==> config.mk <==
export PLATFORM = ihp-sg13g2
export DESIGN_NAME = dmem_arbiter
export DESIGN_NICKNAME = d
export VERILOG_FILES = /design/src/rtl/dmem_arb_pkg.sv /design/src/rtl/dmem_arb_prio.sv /design/src/rtl/dmem_arbiter.sv
export SDC_FILE = /design/constraint.sdc
export NUM_CORES = 1
export LEC_CHECK = 0
export BUFFER_PORTS_ARGS = -buffer_cell sg13g2_buf_2
export CORE_AREA = 18 18 126 129
export CTS_CLUSTER_SIZE = 7
export DETAILED_ROUTE_END_ITERATION = 6
export DIE_AREA = 0 0 144 147
export PLACE_DENSITY = 0.78
export SYNTH_ARGS = -nofsm -noshare
export SYNTH_HDL_FRONTEND = slang
export SYNTH_SLANG_ARGS = --single-unit
==> constraint.sdc <==
create_clock -name clk -period 1.25 [get_ports clk]
set_input_delay 0.3125 -clock clk [delete_from_list [all_inputs] [get_ports clk]]
set_output_delay 0.3125 -clock clk [all_outputs]
set_load 0.005 [all_outputs]
==> src/rtl/dmem_arb_pkg.sv <==
// Shared types and constants for the data-memory arbiter.
// Build option: DMEM_ARB_RR_EN selects round-robin conflict resolution.
package dmem_arb_pkg;

   typedef enum logic {
      OWN_CORE = 1'b0,
      OWN_AUX  = 1'b1
   } owner_t;

   localparam logic [2:0] SZ_B  = 3'd0;
   localparam logic [2:0] SZ_H  = 3'd1;
   localparam logic [2:0] SZ_W  = 3'd2;
   localparam logic [2:0] SZ_BU = 3'd4;
   localparam logic [2:0] SZ_HU = 3'd5;

   localparam int unsigned DEFAULT_STARVE_LIMIT = 8;

endpackage

==> src/rtl/dmem_arb_prio.sv <==
// Conflict-winner selection: starvation counter by default, round-robin flag
// when DMEM_ARB_RR_EN is defined.
module dmem_arb_prio
   import dmem_arb_pkg::*;
#(
   parameter int unsigned STARVE_LIMIT = DEFAULT_STARVE_LIMIT
) (
   input  logic   clk,
   input  logic   rst,
   input  logic   cReq,
   input  logic   aReq,
   input  logic   aGnt,
   output owner_t winner
);

`ifdef DMEM_ARB_RR_EN
   owner_t lastWin;

   always_ff @(posedge clk) begin
      if (rst)
         lastWin <= OWN_CORE;
      else if (cReq && aReq)
         lastWin <= aGnt ? OWN_AUX : OWN_CORE;
   end

   // The side that lost the previous conflict takes the next one.
   assign winner = (lastWin == OWN_CORE) ? OWN_AUX : OWN_CORE;
`else
   localparam logic [3:0] LIMIT = 4'(STARVE_LIMIT);

   logic [3:0] starveCnt;

   always_ff @(posedge clk) begin
      if (rst)
         starveCnt <= '0;
      else if (aGnt)
         starveCnt <= '0;
      else if (aReq && cReq && (starveCnt != LIMIT))
         starveCnt <= starveCnt + 4'd1;
   end

   assign winner = (starveCnt == LIMIT) ? OWN_AUX : OWN_CORE;
`endif

endmodule

==> src/rtl/dmem_arbiter.sv <==
// Two-master data-memory arbiter (core + aux) with one-cycle read return.
// Build option: DMEM_ARB_RR_EN selects round-robin conflict resolution.
module dmem_arbiter
   import dmem_arb_pkg::*;
#(
   parameter int unsigned STARVE_LIMIT = DEFAULT_STARVE_LIMIT
) (
   input  logic        clk,
   input  logic        rst,
   input  logic        c_ren,
   input  logic        c_wen,
   input  logic [31:0] c_addr,
   input  logic [31:0] c_wdata,
   input  logic [2:0]  c_size,
   output logic        c_stall,
   output logic [31:0] c_rdata,
   output logic        c_rvalid,
   input  logic        a_req,
   input  logic        a_we,
   input  logic [31:0] a_addr,
   input  logic [31:0] a_wdata,
   input  logic [2:0]  a_size,
   output logic        a_gnt,
   output logic [31:0] a_rdata,
   output logic        a_rvalid,
   output logic        m_ren,
   output logic        m_wen,
   output logic [31:0] m_addr,
   output logic [31:0] m_wdata,
   output logic [2:0]  m_size,
   input  logic [31:0] m_rdata
);

   logic   cReq;
   logic   cGnt;
   logic   aGnt;
   owner_t winner;
   logic   pendValid;
   owner_t pendOwner;

   assign cReq = c_ren | c_wen;
   assign cGnt = ~rst & cReq & (~a_req | (winner == OWN_CORE));
   assign aGnt = ~rst & a_req & (~cReq | (winner == OWN_AUX));

   assign a_gnt   = aGnt;
   assign c_stall = ~rst & cReq & ~cGnt;

   dmem_arb_prio #(
      .STARVE_LIMIT(STARVE_LIMIT)
   ) u_prio (
      .clk   (clk),
      .rst   (rst),
      .cReq  (cReq),
      .aReq  (a_req),
      .aGnt  (aGnt),
      .winner(winner)
   );

   // A core request with both enables set is a store.
   always_comb begin
      m_ren   = 1'b0;
      m_wen   = 1'b0;
      m_addr  = '0;
      m_wdata = '0;
      m_size  = '0;
      if (cGnt) begin
         m_ren   = c_ren & ~c_wen;
         m_wen   = c_wen;
         m_addr  = c_addr;
         m_wdata = c_wdata;
         m_size  = c_size;
      end else if (aGnt) begin
         m_ren   = ~a_we;
         m_wen   = a_we;
         m_addr  = a_addr;
         m_wdata = a_wdata;
         m_size  = a_size;
      end
   end

   always_ff @(posedge clk) begin
      if (rst) begin
         pendValid <= 1'b0;
         pendOwner <= OWN_CORE;
      end else begin
         pendValid <= m_ren;
         pendOwner <= aGnt ? OWN_AUX : OWN_CORE;
      end
   end

   assign c_rvalid = ~rst & pendValid & (pendOwner == OWN_CORE);
   assign a_rvalid = ~rst & pendValid & (pendOwner == OWN_AUX);
   assign c_rdata  = m_rdata;
   assign a_rdata  = m_rdata;

endmodule

; Word-level counts from Yosys, hierarchy flattened
; Cells that the tools add are included.
[word_totals]
out_inout_bits = 137
regBits = 6
[classes]
reduce_logical = 3
mux = 12
addsub = 1
bitwise_logic = 20
n_eq_ne = 2
[ops]
columns = operator, count
row1 = $mux W32, 4
row2 = $and A1 B1 Y1, 9
row3 = $not A1 Y1, 8
row4 = $mux W1, 6
row5 = $mux W3, 2
row6 = $add A4 B1 Y4 const B, 1
row7 = $eq A4 B4 Y1 const B, 1
row8 = $ne A4 B4 Y1 const B, 1
row9 = $or A1 B1 Y1, 3
row10 = $logic_and A1 B1 Y1, 2
row11 = $reduce_or A2 Y1, 1

; Depth between registers and ports, before layout
; Gate-level depths: netlist of run 1.
[logic_depth]
depth_word = 7
mapped_depth = 8
mapped_depth_nobuf = 4

; Hierarchy
; Synthesis of run 1 repeated with hierarchy kept, for this count alone.
[hier_totals]
cells_unflattened = 341
area_unflattened_um2 = 3314.9
[by_module_without_submodules]
columns = mod, cells_per_inst, area_per_inst_um2, instances, seq_area_each_um2
row1 = dmem_arbiter, 320, 2935.7, 1, 98.0
row2 = dmem_arb_prio, 21, 379.2, 1, 196.0

; Worst setup path after synthesis of run 1
; Ideal clock, no wire load.
[synth_timing]
path_kind = input to output
from = input port c_wen
to = output port m_addr[22]
required_time_ns = 0.938
slack_ns = -0.038
n_path_buf = 4
t_arrival_ns = 0.976
cell_stages = 8
path_cell_list = or2_1 > buf_4 > o21ai_1 > buf_8 > buf_16 > buf_16 > nand3_1 > a21oi_1
[synth_between]
elab_chain_len = 6
[synth_rtl]
columns = element, line_no
row1 = from (decl), dmem_arbiter.sv:11  ; input logic c_wen,
row2 = $or A1 B1 Y1 (*), dmem_arbiter.sv:41  ; assign cReq = c_ren | c_wen;
row3 = $not A1 Y1, dmem_arbiter.sv:43  ; assign aGnt = ~rst & a_req & (~cReq | (winner == OWN_AUX));
row4 = $or A1 B1 Y1, dmem_arbiter.sv:43
row5 = $and A1 B1 Y1, dmem_arbiter.sv:43
row6 = $mux W32, dmem_arbiter.sv:72  ; end else if (aGnt) begin
row7 = $mux W32 (*), dmem_arbiter.sv:66  ; if (cGnt) begin
row8 = to (decl), dmem_arbiter.sv:28  ; output logic [31:0] m_addr,
; Every way passes the cells marked *; elsewhere a longest branch is shown, timed or not.

; Worst setup path in the final report of run 1
[layout_timing]
from = register u_prio.starveCnt[0]
to = output port m_addr[0]
[layout_between]
elab_chain_len = 6
[layout_rtl]
columns = element, line_no
row1 = from (decl), dmem_arb_prio.sv:31  ; logic [3:0] starveCnt;
row2 = from (signal assigned), dmem_arb_prio.sv:39  ; starveCnt <= starveCnt + 4'd1;
row3 = $eq A4 B4 Y1 (*), dmem_arb_prio.sv:42  ; assign winner = (starveCnt == LIMIT) ? OWN_AUX : OWN_CORE;
row4 = $mux W1 (*), dmem_arb_prio.sv:42
row5 = $or A1 B1 Y1 or $not A1 Y1 (tied branches), "dmem_arbiter.sv:43, dmem_arbiter.sv:42"
row6 = $and A1 B1 Y1 or $or A1 B1 Y1 (tied branches), "dmem_arbiter.sv:43, dmem_arbiter.sv:42"
row7 = $mux W32 or $and A1 B1 Y1 (tied branches), "dmem_arbiter.sv:72, dmem_arbiter.sv:42"
row8 = $mux W32 (*), dmem_arbiter.sv:66
; Marked as above.

==> impl_metrics.ini, run 1 <==
[synth]
synth_cell_types = 23
syn_area_um2 = 3618
ys_seq_elements = 6
ys_warn_count = 1
synth_common_cells = nand3_1, buf_1, a21oi_1
yosys.area.top_type = nand3_1
yosys-top-cells-area = nand3_1, a21oi_1, buf_1, dfrbpq_1, buf_8
yosysSeqAreaShare = 0.08124
netlist.area_leader.share = 0.3410
synth.most_common_cell = nand3_1
ys.flop_type = dfrbpq_1
syn_inst = 363
syn_area_per_cell_um2 = 9.967

[cells_and_area]
fillers = 732
num_antenna_cells = 0
fin_cells = 591
area_growth_pct = 72.32
postLayoutCellArea_um2 = 6234
nNetsFinal = 765
drive_gt1_frac = 0.4873

[detailed_routing]
route.detailed.drc = 0
vias = 3258
wirelength_mm = 15.35
drt_iter0_drc = 227
viasPerCell = 5.513
ant_nets = 0
drtPass1Iterations = 4
wire_per_inst_um = 25.97

[critical_path]
r2r_setup_slack_ns = -0.09
slowest_delay_ns = 0.18
worst-setup-path-type = reg2out
cp-start-kind = register
startpoint = u_prio.starveCnt[0]$_SDFFE_PP0P_
path_cells = or2_1 > o21ai_1 > buf_2 > buf_8 > buf_8 > nand3_1 > a21oi_1 > buf_2
reg2reg_from = u_prio.starveCnt[1]$_SDFFE_PP0P_
end_kind = primary output
critical_path.slowest_cell = dfrbpq_1
worstPathArrival_ns = 1.19
worst-path-max-fanout = 7
crit_family = buffers and inverters
required_ns = 0.94
path_buf_inv = 4

[sta]
rsz0062_at_grt = true
tns_ns = -12.36
fin_worst_skew_ns = 0.0002580
period_minus_slack_ns = 1.504
fin_ws_ns = -0.2537
drv_slew = 0
timing.fmax_mhz = 665.0
setup_viol = 71
timing.final.crit_share = 1.203
slew_headroom = 0.9338
worst_pin_slew_ns = 0.1660
drv_fanout = 0
finalHoldViolations = 0

[power_and_ir_drop]
leakage_nw = 400.3
pwr-share-comb = 0.614
fin_total_pwr_mw = 1.040
p_int_mw = 0.7209
clockPowerShare = 0.127
powerDensity_nw_per_um2 = 166.9
swShare = 0.3066
peakVddDrop_uv = 2452
switchingPower_mw = 0.3190
seqPwrFrac = 0.259

[placement]
dp_hpwl_mm = 13.02
dp_slack_ns = -0.3766
io_buffers = 212
place.gp.congestion = 0.5998
placed_area_um2 = 5527
dp.cells = 569

[die]
rows = 29
start_util = 0.3070
fp.dieH_um = 147
die_w_um = 144
ios = 309
dieArea_um2 = 21170
tap_cells = 0
core_um2 = 11790

[min_path]
hold_class = reg2reg
hold_start = u_prio.starveCnt[3]$_SDFFE_PP0P_

[cts]
htree_levels = 1
cts_buffers = 3
cts_root_buf = buf_4
cts_tree = built
clk_latency_ns = 0.16
cts_buffer_depth = 2
clkTransAtPathRegs_ns = 0.03
numClockSinks = 6

[outcome]
violations = negative setup slack
status = complete, but fails checks

[grt]
grtUsageTotal = 0.09079
grt_overflow_total = 0
grt_max_degree = 9
grt_first_pass_wirelength_mm = 22.21
grt_pass1_vias = 3171
antenna_found_initial = 0

[flow_run]
maxCapViolCount = 0
## cell families (layout without fill, tap and decap cells)
family | after synthesis | in the layout | share of synthesized area
compound gates | 79 | 79 | 0.2016
buf+inv | 110 | 333 | 0.2984
flops | 6 | 6 | 0.08124
mux | 1 | 1 | 0.005015
other cells | 1 | 6 | 0.002006
simple gates | 166 | 166 | 0.4117
## power by group through the flow
stage / combinational, mW / sequential (mW) / clock [mW]
after floorplan: 0.280 / 0.271 / 0
after global placement: 0.535 / 0.271 / 0
after detailed placement: 0.552 / 0.271 / 0
after CTS: 0.601 / 0.269 / 0.136
after global routing: 0.690 / 0.269 / 0.146
final: 0.639 / 0.269 / 0.132
## state kept, by name, summed over array words and instances, names as in the netlist
signal	flops
pendOwner	1
pendValid	1
u_prio.starveCnt	4
## worst paths after layout
kind / endpoint / cells after the start
max: m_addr[0] / 8
min: u_prio.starveCnt[3]$_SDFFE_PP0P_ / 3
max reg2reg: pendValid$_SDFF_PP0_ / 14
min reg2reg: u_prio.starveCnt[3]$_SDFFE_PP0P_ / 3
## worst register-to-register path, stage delays in order (launching register included)
cell,delay [ns]
dfrbpq_2,0.19
buf_1,0.07
nor2b_2,0.06
nand3_1,0.11
buf_2,0.12
buf_8,0.08
nand2_2,0.04
buf_1,0.07
buf_1,0.06
buf_1,0.07
buf_1,0.07
buf_1,0.08
buf_1,0.07
buf_1,0.07
a221oi_1,0.07
## placed cells by master, fill, tap and decap left out
master,Yosys,final
buf_2,2,228
nor3_1,4,3
nand3_1,136,136
o21ai_1,6,6
buf_8,10,26
a21oi_1,70,59
buf_1,87,62
nor2b_2,0,1
nor2_2,0,2
or2_1,3,3
a22oi_1,1,1
mux2_1,1,1
nand2_2,0,3
nand2b_1,4,4
nand2_1,6,3
buf_16,2,7
buf_4,5,7
nor3_2,0,1
and2_1,2,2
inv_1,3,3
nor2_1,6,4
dfrbpq_2,0,2
a221oi_1,2,2
nand4_1,3,3
tiehi,1,6
a21oi_2,0,11
dfrbpq_1,6,4
nor2b_1,2,1
## stage by stage
stage                 util  hold slack (ns)
CTS                 0.5119           0.3982
global placement    0.4677           0.3859
finish              0.5289           0.3960
floorplan                -           0.3028
detailed placement  0.4689           0.3946
global route        0.5289           0.4211
## layout make-up
class,count,area [um^2],area share
Clock buffer,3,43.55,0.006985
Timing Repair Buffer,327,3507,0.5626
Inverter,3,16.33,0.002619
Multi-Input combinational cell,246,2326,0.3731
Tie cell,6,43.55,0.006985
Sequential cell,6,297.6,0.04773
## routing by layer
layer	track usage	up-vias	routed length, um
Metal3	0.1299	119	5972
Metal1	-	1678	-
Metal4	0.005104	0	832
Metal2	0.2450	1461	8542
Metal5	0	-	0
## what timing repair did
| item | 4_1_cts | 5_1_grt |
|---|---|---|
| setup buffers | 41 | 6 |
| gates resized for setup | 47 | 21 |
| setup endpoints to repair | 71 | 72 |
| pin swaps | 78 | 61 |
| hold buffers | 0 | 0 |
(Power assumes the default switching activity.)
==> run 2, diff against run 1 <==
--- a/config.mk
+++ b/config.mk
@@ -6,11 +6,12 @@
 export NUM_CORES = 1
 export LEC_CHECK = 0
 export BUFFER_PORTS_ARGS = -buffer_cell sg13g2_buf_2
-export CORE_AREA = 18 18 126 129
+export CORE_AREA = 18 18 125 128
 export CTS_CLUSTER_SIZE = 7
 export DETAILED_ROUTE_END_ITERATION = 6
-export DIE_AREA = 0 0 144 147
-export PLACE_DENSITY = 0.78
+export DIE_AREA = 0 0 143 146
+export PLACE_DENSITY = 0.77
 export SYNTH_ARGS = -nofsm -noshare
 export SYNTH_HDL_FRONTEND = slang
+export SYNTH_HIERARCHICAL = 1
 export SYNTH_SLANG_ARGS = --single-unit
==> constraint.sdc (replaced) <==
create_clock -name clk -period 1.25 [get_ports clk]
set_input_delay 0.0625 -clock clk [delete_from_list [all_inputs] [get_ports clk]]
set_output_delay 0.0625 -clock clk [all_outputs]
set_load 0.005 [all_outputs]
==> run 2 against run 1 <==
  * The flow still finishes with violations (negative setup slack)
  * Sequential cell count is the same
  * Total power down 8.3%
  * Wire length fell by 4.2%
  * Worst setup slack gained 0.19 ns
  * Fmax grew 14%
  * Core utilization shrank 1.5 points
  * Final cell count is 10% lower
  * Clock skew increased by 0.00068 ns
  * Critical endpoint is now m_wdata[27]
  * Largest cell class unchanged
  * Highest routed layer unchanged
==> impl_metrics.ini, run 2 <==
[outcome]
status = complete, but fails checks
violations = negative setup slack

[detailed_routing]
drt_iter0_drc = 186
route.detailed.drc = 0
vias = 2921
wl_metal3_mm = 6.075
wire_per_inst_um = 27.79
viasPerCell = 5.522
wirelength_mm = 14.70
ant_nets = 0
metal4RoutedLength_um = 646
wl_metal2_mm = 7.977
drtPass1Iterations = 4

[critical_path]
startpoint = u_prio/starveCnt[3]$_SDFFE_PP0P_
required_ns = 1.19
end_kind = primary output
worstPathArrival_ns = 1.25
reg2reg_from = u_prio/starveCnt[3]$_SDFFE_PP0P_
worst-setup-path-type = reg2out
cp-start-kind = register
r2r_setup_slack_ns = 0.10
r2r_end = u_prio/starveCnt[3]$_SDFFE_PP0P_
reg2reg_depth = 8
worst-path-max-fanout = 6

[die]
core_um2 = 11280
tap_cells = 0
ios = 309
die_w_um = 143
rows = 28
fp.dieH_um = 146
start_util = 0.2939
dieArea_um2 = 20880

[cts]
cts_buffers = 3
clk_latency_ns = 0.16
numClockSinks = 6
cts_tree = built
cts_buffer_depth = 2
htree_levels = 1
cts_root_buf = buf_4
clkTransAtPathRegs_ns = 0.03
cts_hold_buf = 0

[cells_and_area]
reg.largest.list = u_prio/starveCnt (4), pendOwner (1), pendValid (1)
fillers = 703
drive_gt1_frac = 0.5009
multi_input_area_um2 = 2048
seq_area_um2 = 299.4
area_growth_pct = 74.71
fin_cells = 529
num_antenna_cells = 0
top_register = u_prio/starveCnt
final_common_cell = buf_2
nNetsFinal = 703
postLayoutCellArea_um2 = 5792
mostFrequentLayoutCells = buf_2, inv_1, a21o_1
post-route-util = 0.5135
largest_reg_flops = 4

[min_path]
hold_class = in2out
hold_start = m_rdata[25]
whs_path_depth = 0
min_to = a_rdata[25]

[placement]
placed_area_um2 = 5109
io_buffers = 212
place.gp.congestion = 0.6115
dp_hpwl_mm = 12.25
dp.cells = 517

[grt]
grt_max_degree = 9
grt_overflow_total = 0
grt_pass1_vias = 2897
grtUsageTotal = 0.08399
antenna_found_initial = 0
grt_first_pass_wirelength_mm = 20.13

[flow_run]
maxCapViolCount = 0

[synth]
yosys.area.top_type = a21o_1
synth_common_cells = buf_1, inv_1, nor4_1
syn_area_um2 = 3315
ys_seq_elements = 6
yosys-top-cells-area = a21o_1, nor4_1, buf_1, inv_1, dfrbpq_1
netlist.area_leader.share = 0.2605
yosysSeqAreaShare = 0.08867
syn_area_per_cell_um2 = 9.721
synth_cell_types = 23
ys.flop_type = dfrbpq_1
synth.most_common_cell = buf_1
syn_inst = 341
ys_warn_count = 4

[sta]
slew_headroom = 0.9019
finalHoldViolations = 0
fin_ws_ns = -0.06348
drv_fanout = 0
worst_pin_slew_ns = 0.2459
timing.final.crit_share = 1.051
rsz0062_at_grt = true
drv_slew = 0
timing.fmax_mhz = 761.3
fin_worst_skew_ns = 0.0009339
period_minus_slack_ns = 1.313
tns_ns = -2.206
setup_viol = 61

[power_and_ir_drop]
peakVddDrop_uv = 2450
fin_total_pwr_mw = 0.9543
leakage_nw = 386.8
powerDensity_nw_per_um2 = 164.8
-- run 2: critical path, stage by stage (launching register included) --
cell and delay (ns):
dfrbpq_1 0.19, inv_2 0.05, nor4_2 0.19, inv_1 0.09, a21oi_2 0.12, buf_8 0.11, buf_16 0.08, buf_8 0.07
a21o_1 0.11, buf_2 0.08
-- run 2: kinds of logic after synthesis --
family,count (synthesis),share of synthesized area
buffers and inverters,167,0.3273
and+or+nand+nor,89,0.2846
AOI/OAI and AO/OA,73,0.2764
DFF,6,0.08867
xor gates and xnor gates,3,0.01314
other,2,0.004379
muxes,1,0.005474
-- run 2: what timing repair did --
item	in CTS	in global routing
gates cloned	0	0
gates resized for setup	19	45
setup buffers	7	3
endpoints found under the hold margin	0	0
setup endpoints to repair	67	68
pin swaps	5	36
-- run 2: final cells by class --
cell class	count	area share
timing repair buffer	275	0.5107
multi-input combinational	166	0.3537
inverter	73	0.06892
sequential	6	0.05169
clock buffer	3	0.007519
tie	6	0.007519
-- run 2: per-stage QoR --
stage	setup slack [ns]	hold slack, ns
after global placement	0.06165	0.1250
final	-0.06348	0.1250
after detailed placement	-0.1397	0.1250
after global routing	-0.1283	0.1251
after CTS	-0.01368	0.1225
after floorplan	0.01035	0.1188
-- run 2: power breakdown --
part	internal (mW)	total (mW)	switching [mW]
sequential	0.271	0.275	0.00331
clock	0.0874	0.137	0.0495
combinational	0.316	0.542	0.227
total	0.674	0.954	0.279
-- run 2: worst max path at each step --
| stage | end | slack [ns] | cells after the start |
|---|---|---|---|
| floorplan | m_addr[27] | 0.01 | 8 |
| global placement | m_addr[4] | 0.06 | 8 |
| detailed placement | m_wdata[1] | -0.14 | 9 |
| CTS | m_wdata[11] | -0.01 | 8 |
| global route | m_addr[8] | -0.13 | 9 |
| finish | m_wdata[27] | -0.06 | 9 |
-- run 2: routing by layer --
layer / global-route usage / up-vias / part of all wire
Metal1: - / 1462 / -
Metal2: 0.2100 / 1328 / 0.54
Metal3: 0.1317 / 131 / 0.41
Metal4: 0.001732 / 0 / 0.044
Metal5: 0 / - / 0
==> run 3, diff against run 2 <==
--- a/config.mk
+++ b/config.mk
@@ -6,12 +6,11 @@
 export NUM_CORES = 1
 export LEC_CHECK = 0
 export BUFFER_PORTS_ARGS = -buffer_cell sg13g2_buf_2
-export CORE_AREA = 18 18 125 128
+export CORE_AREA = 18 18 126 129
 export CTS_CLUSTER_SIZE = 7
 export DETAILED_ROUTE_END_ITERATION = 6
-export DIE_AREA = 0 0 143 146
-export PLACE_DENSITY = 0.77
+export DIE_AREA = 0 0 144 147
+export PLACE_DENSITY = 0.78
 export SYNTH_ARGS = -nofsm -noshare
 export SYNTH_HDL_FRONTEND = slang
-export SYNTH_HIERARCHICAL = 1
 export SYNTH_SLANG_ARGS = --single-unit
==> constraint.sdc (replaced) <==
create_clock -name clk -period 1.1 [get_ports clk]
set_input_delay 0.055 -clock clk [delete_from_list [all_inputs] [get_ports clk]]
set_output_delay 0.055 -clock clk [all_outputs]
set_load 0.005 [all_outputs]
==> run 3 against run 2 <==
  * The run still ends with negative setup slack unresolved
  * Clock power is 13% higher
  * Die area is 1.4% higher
  * Final area is 2.3% lower
  * Total power is 15% higher
  * Final cell count is 7.0% higher
  * Worst setup slack worse by 0.058 ns
  * Hold slack worse by 0.021 ns
==> impl_metrics.ini, run 3 (synthesis gave the netlist of run 1 again) <==
[detailed_routing]
viasPerCell = 5.680
wire_per_inst_um = 26.07
drt_iter0_drc = 148
wl_metal3_mm = 5.996
vias = 3215
wl_metal2_mm = 8.373
drtPass1Iterations = 4
route.detailed.drc = 0
wirelength_mm = 14.75
ant_nets = 0
metal4RoutedLength_um = 384

[cts]
numClockSinks = 6
clk_latency_ns = 0.16
cts_hold_buf = 0
cts_root_buf = buf_4
clkTransAtPathRegs_ns = 0.03
cts_tree = built
cts_buffers = 3
cts_buffer_depth = 2
htree_levels = 1

[critical_path]
worst-path-max-fanout = 7
r2r_setup_slack_ns = 0.03
end_kind = primary output
worst-setup-path-type = reg2out
cp-start-kind = register
worstPathArrival_ns = 1.17
required_ns = 1.04
reg2reg_from = u_prio.starveCnt[1]$_SDFFE_PP0P_
startpoint = u_prio.starveCnt[1]$_SDFFE_PP0P_

[die]
dieArea_um2 = 21170
tap_cells = 0
fp.dieH_um = 147
die_w_um = 144
core_um2 = 11790
rows = 29
start_util = 0.3070
ios = 309

[flow_run]
maxCapViolCount = 0

[sta]
worst_pin_slew_ns = 0.1690
fin_ws_ns = -0.1218
slew_headroom = 0.9326
drv_slew = 0
fin_worst_skew_ns = 0.002894
finalHoldViolations = 0
timing.fmax_mhz = 818.5
drv_fanout = 0
period_minus_slack_ns = 1.222
rsz0062_at_grt = true
setup_viol = 70
timing.final.crit_share = 1.111
holdWs_ns = 0.1039

[cells_and_area]
top_register = u_prio.starveCnt
post-route-util = 0.4803
num_antenna_cells = 0
mostFrequentLayoutCells = buf_2, nand3_1, a21oi_1
area_growth_pct = 56.47
seq_area_um2 = 301.2
final_common_cell = buf_2
largest_reg_flops = 4
multi_input_area_um2 = 2288
fillers = 788
reg.largest.list = u_prio.starveCnt (4), pendOwner (1), pendValid (1)
drive_gt1_frac = 0.4647
nNetsFinal = 740
fin_cells = 566

[power_and_ir_drop]
leakage_nw = 418.7
powerDensity_nw_per_um2 = 193.8
peakVddDrop_uv = 5734

[grt]
grt_overflow_total = 0
grtUsageTotal = 0.08810
grt_pass1_vias = 3108
grt_max_degree = 9
antenna_found_initial = 0
grt_first_pass_wirelength_mm = 21.81

[placement]
dp_hpwl_mm = 12.62
dp.cells = 547
place.gp.congestion = 0.5912
io_buffers = 212

[min_path]
hold_start = c_wen
hold_class = in2reg

[outcome]
violations = negative setup slack
status = complete, but fails checks
## run 3: cell type report
| class | instances | share of cell area |
|---|---|---|
| tie cells | 6 | 0.007692 |
| flip-flops and latches | 6 | 0.05321 |
| inverters | 3 | 0.002885 |
| clock buffers | 3 | 0.007692 |
| repair buffers | 302 | 0.5244 |
| multi-input cells | 246 | 0.4042 |
## run 3: metal layers
layer / up-vias / share of wire / track usage
Metal1: 1625 / - / -
Metal4: 0 / 0.026 / 0.003107
Metal2: 1478 / 0.57 / 0.2359
Metal3: 112 / 0.41 / 0.1288
Metal5: - / 0 / 0
## run 3: where the power goes
| part | total [mW] | internal (mW) | switching (mW) |
|---|---|---|---|
| Combinational | 0.634 | 0.349 | 0.285 |
| Clock | 0.155 | 0.0993 | 0.0553 |
| Sequential | 0.308 | 0.305 | 0.00319 |
## run 3: critical path: stages (launching register included)
cell,delay (ns)
dfrbpq_2,0.20
nand2b_1,0.10
o21ai_1,0.13
buf_2,0.13
buf_16,0.09
buf_8,0.08
nand3_1,0.08
a21oi_1,0.10
buf_2,0.10
## run 3: through the flow
stage,total power [mW],setup TNS (ns),instance area [um^2],setup WS [ns]
CTS,1.083,-5.467,5538,-0.1219
floorplan,0.6258,0,3654,0.1287
finish,1.097,-5.489,5661,-0.1218
global route,1.163,-10.07,5661,-0.1880
detailed placement,0.8844,-0.2578,5167,-0.03833
global placement,0.8693,-0.1035,5167,-0.01610
## run 3: final timing paths
| kind | cells after the start | endpoint |
|---|---|---|
| worst min register to register | 3 | u_prio.starveCnt[1]$_SDFFE_PP0P_ |
| worst min-delay path | 2 | pendValid$_SDFF_PP0_ |
| worst max-delay path | 8 | m_wdata[15] |
| worst max register to register | 8 | pendOwner$_SDFF_PP0_ |
## run 3: what timing repair did
action / in CTS / in global routing
gates cloned: 0 / 0
resized for setup: 37 / 12
pin swaps: 116 / 12
setup endpoints to repair: 70 / 70
setup buffers: 13 / 8
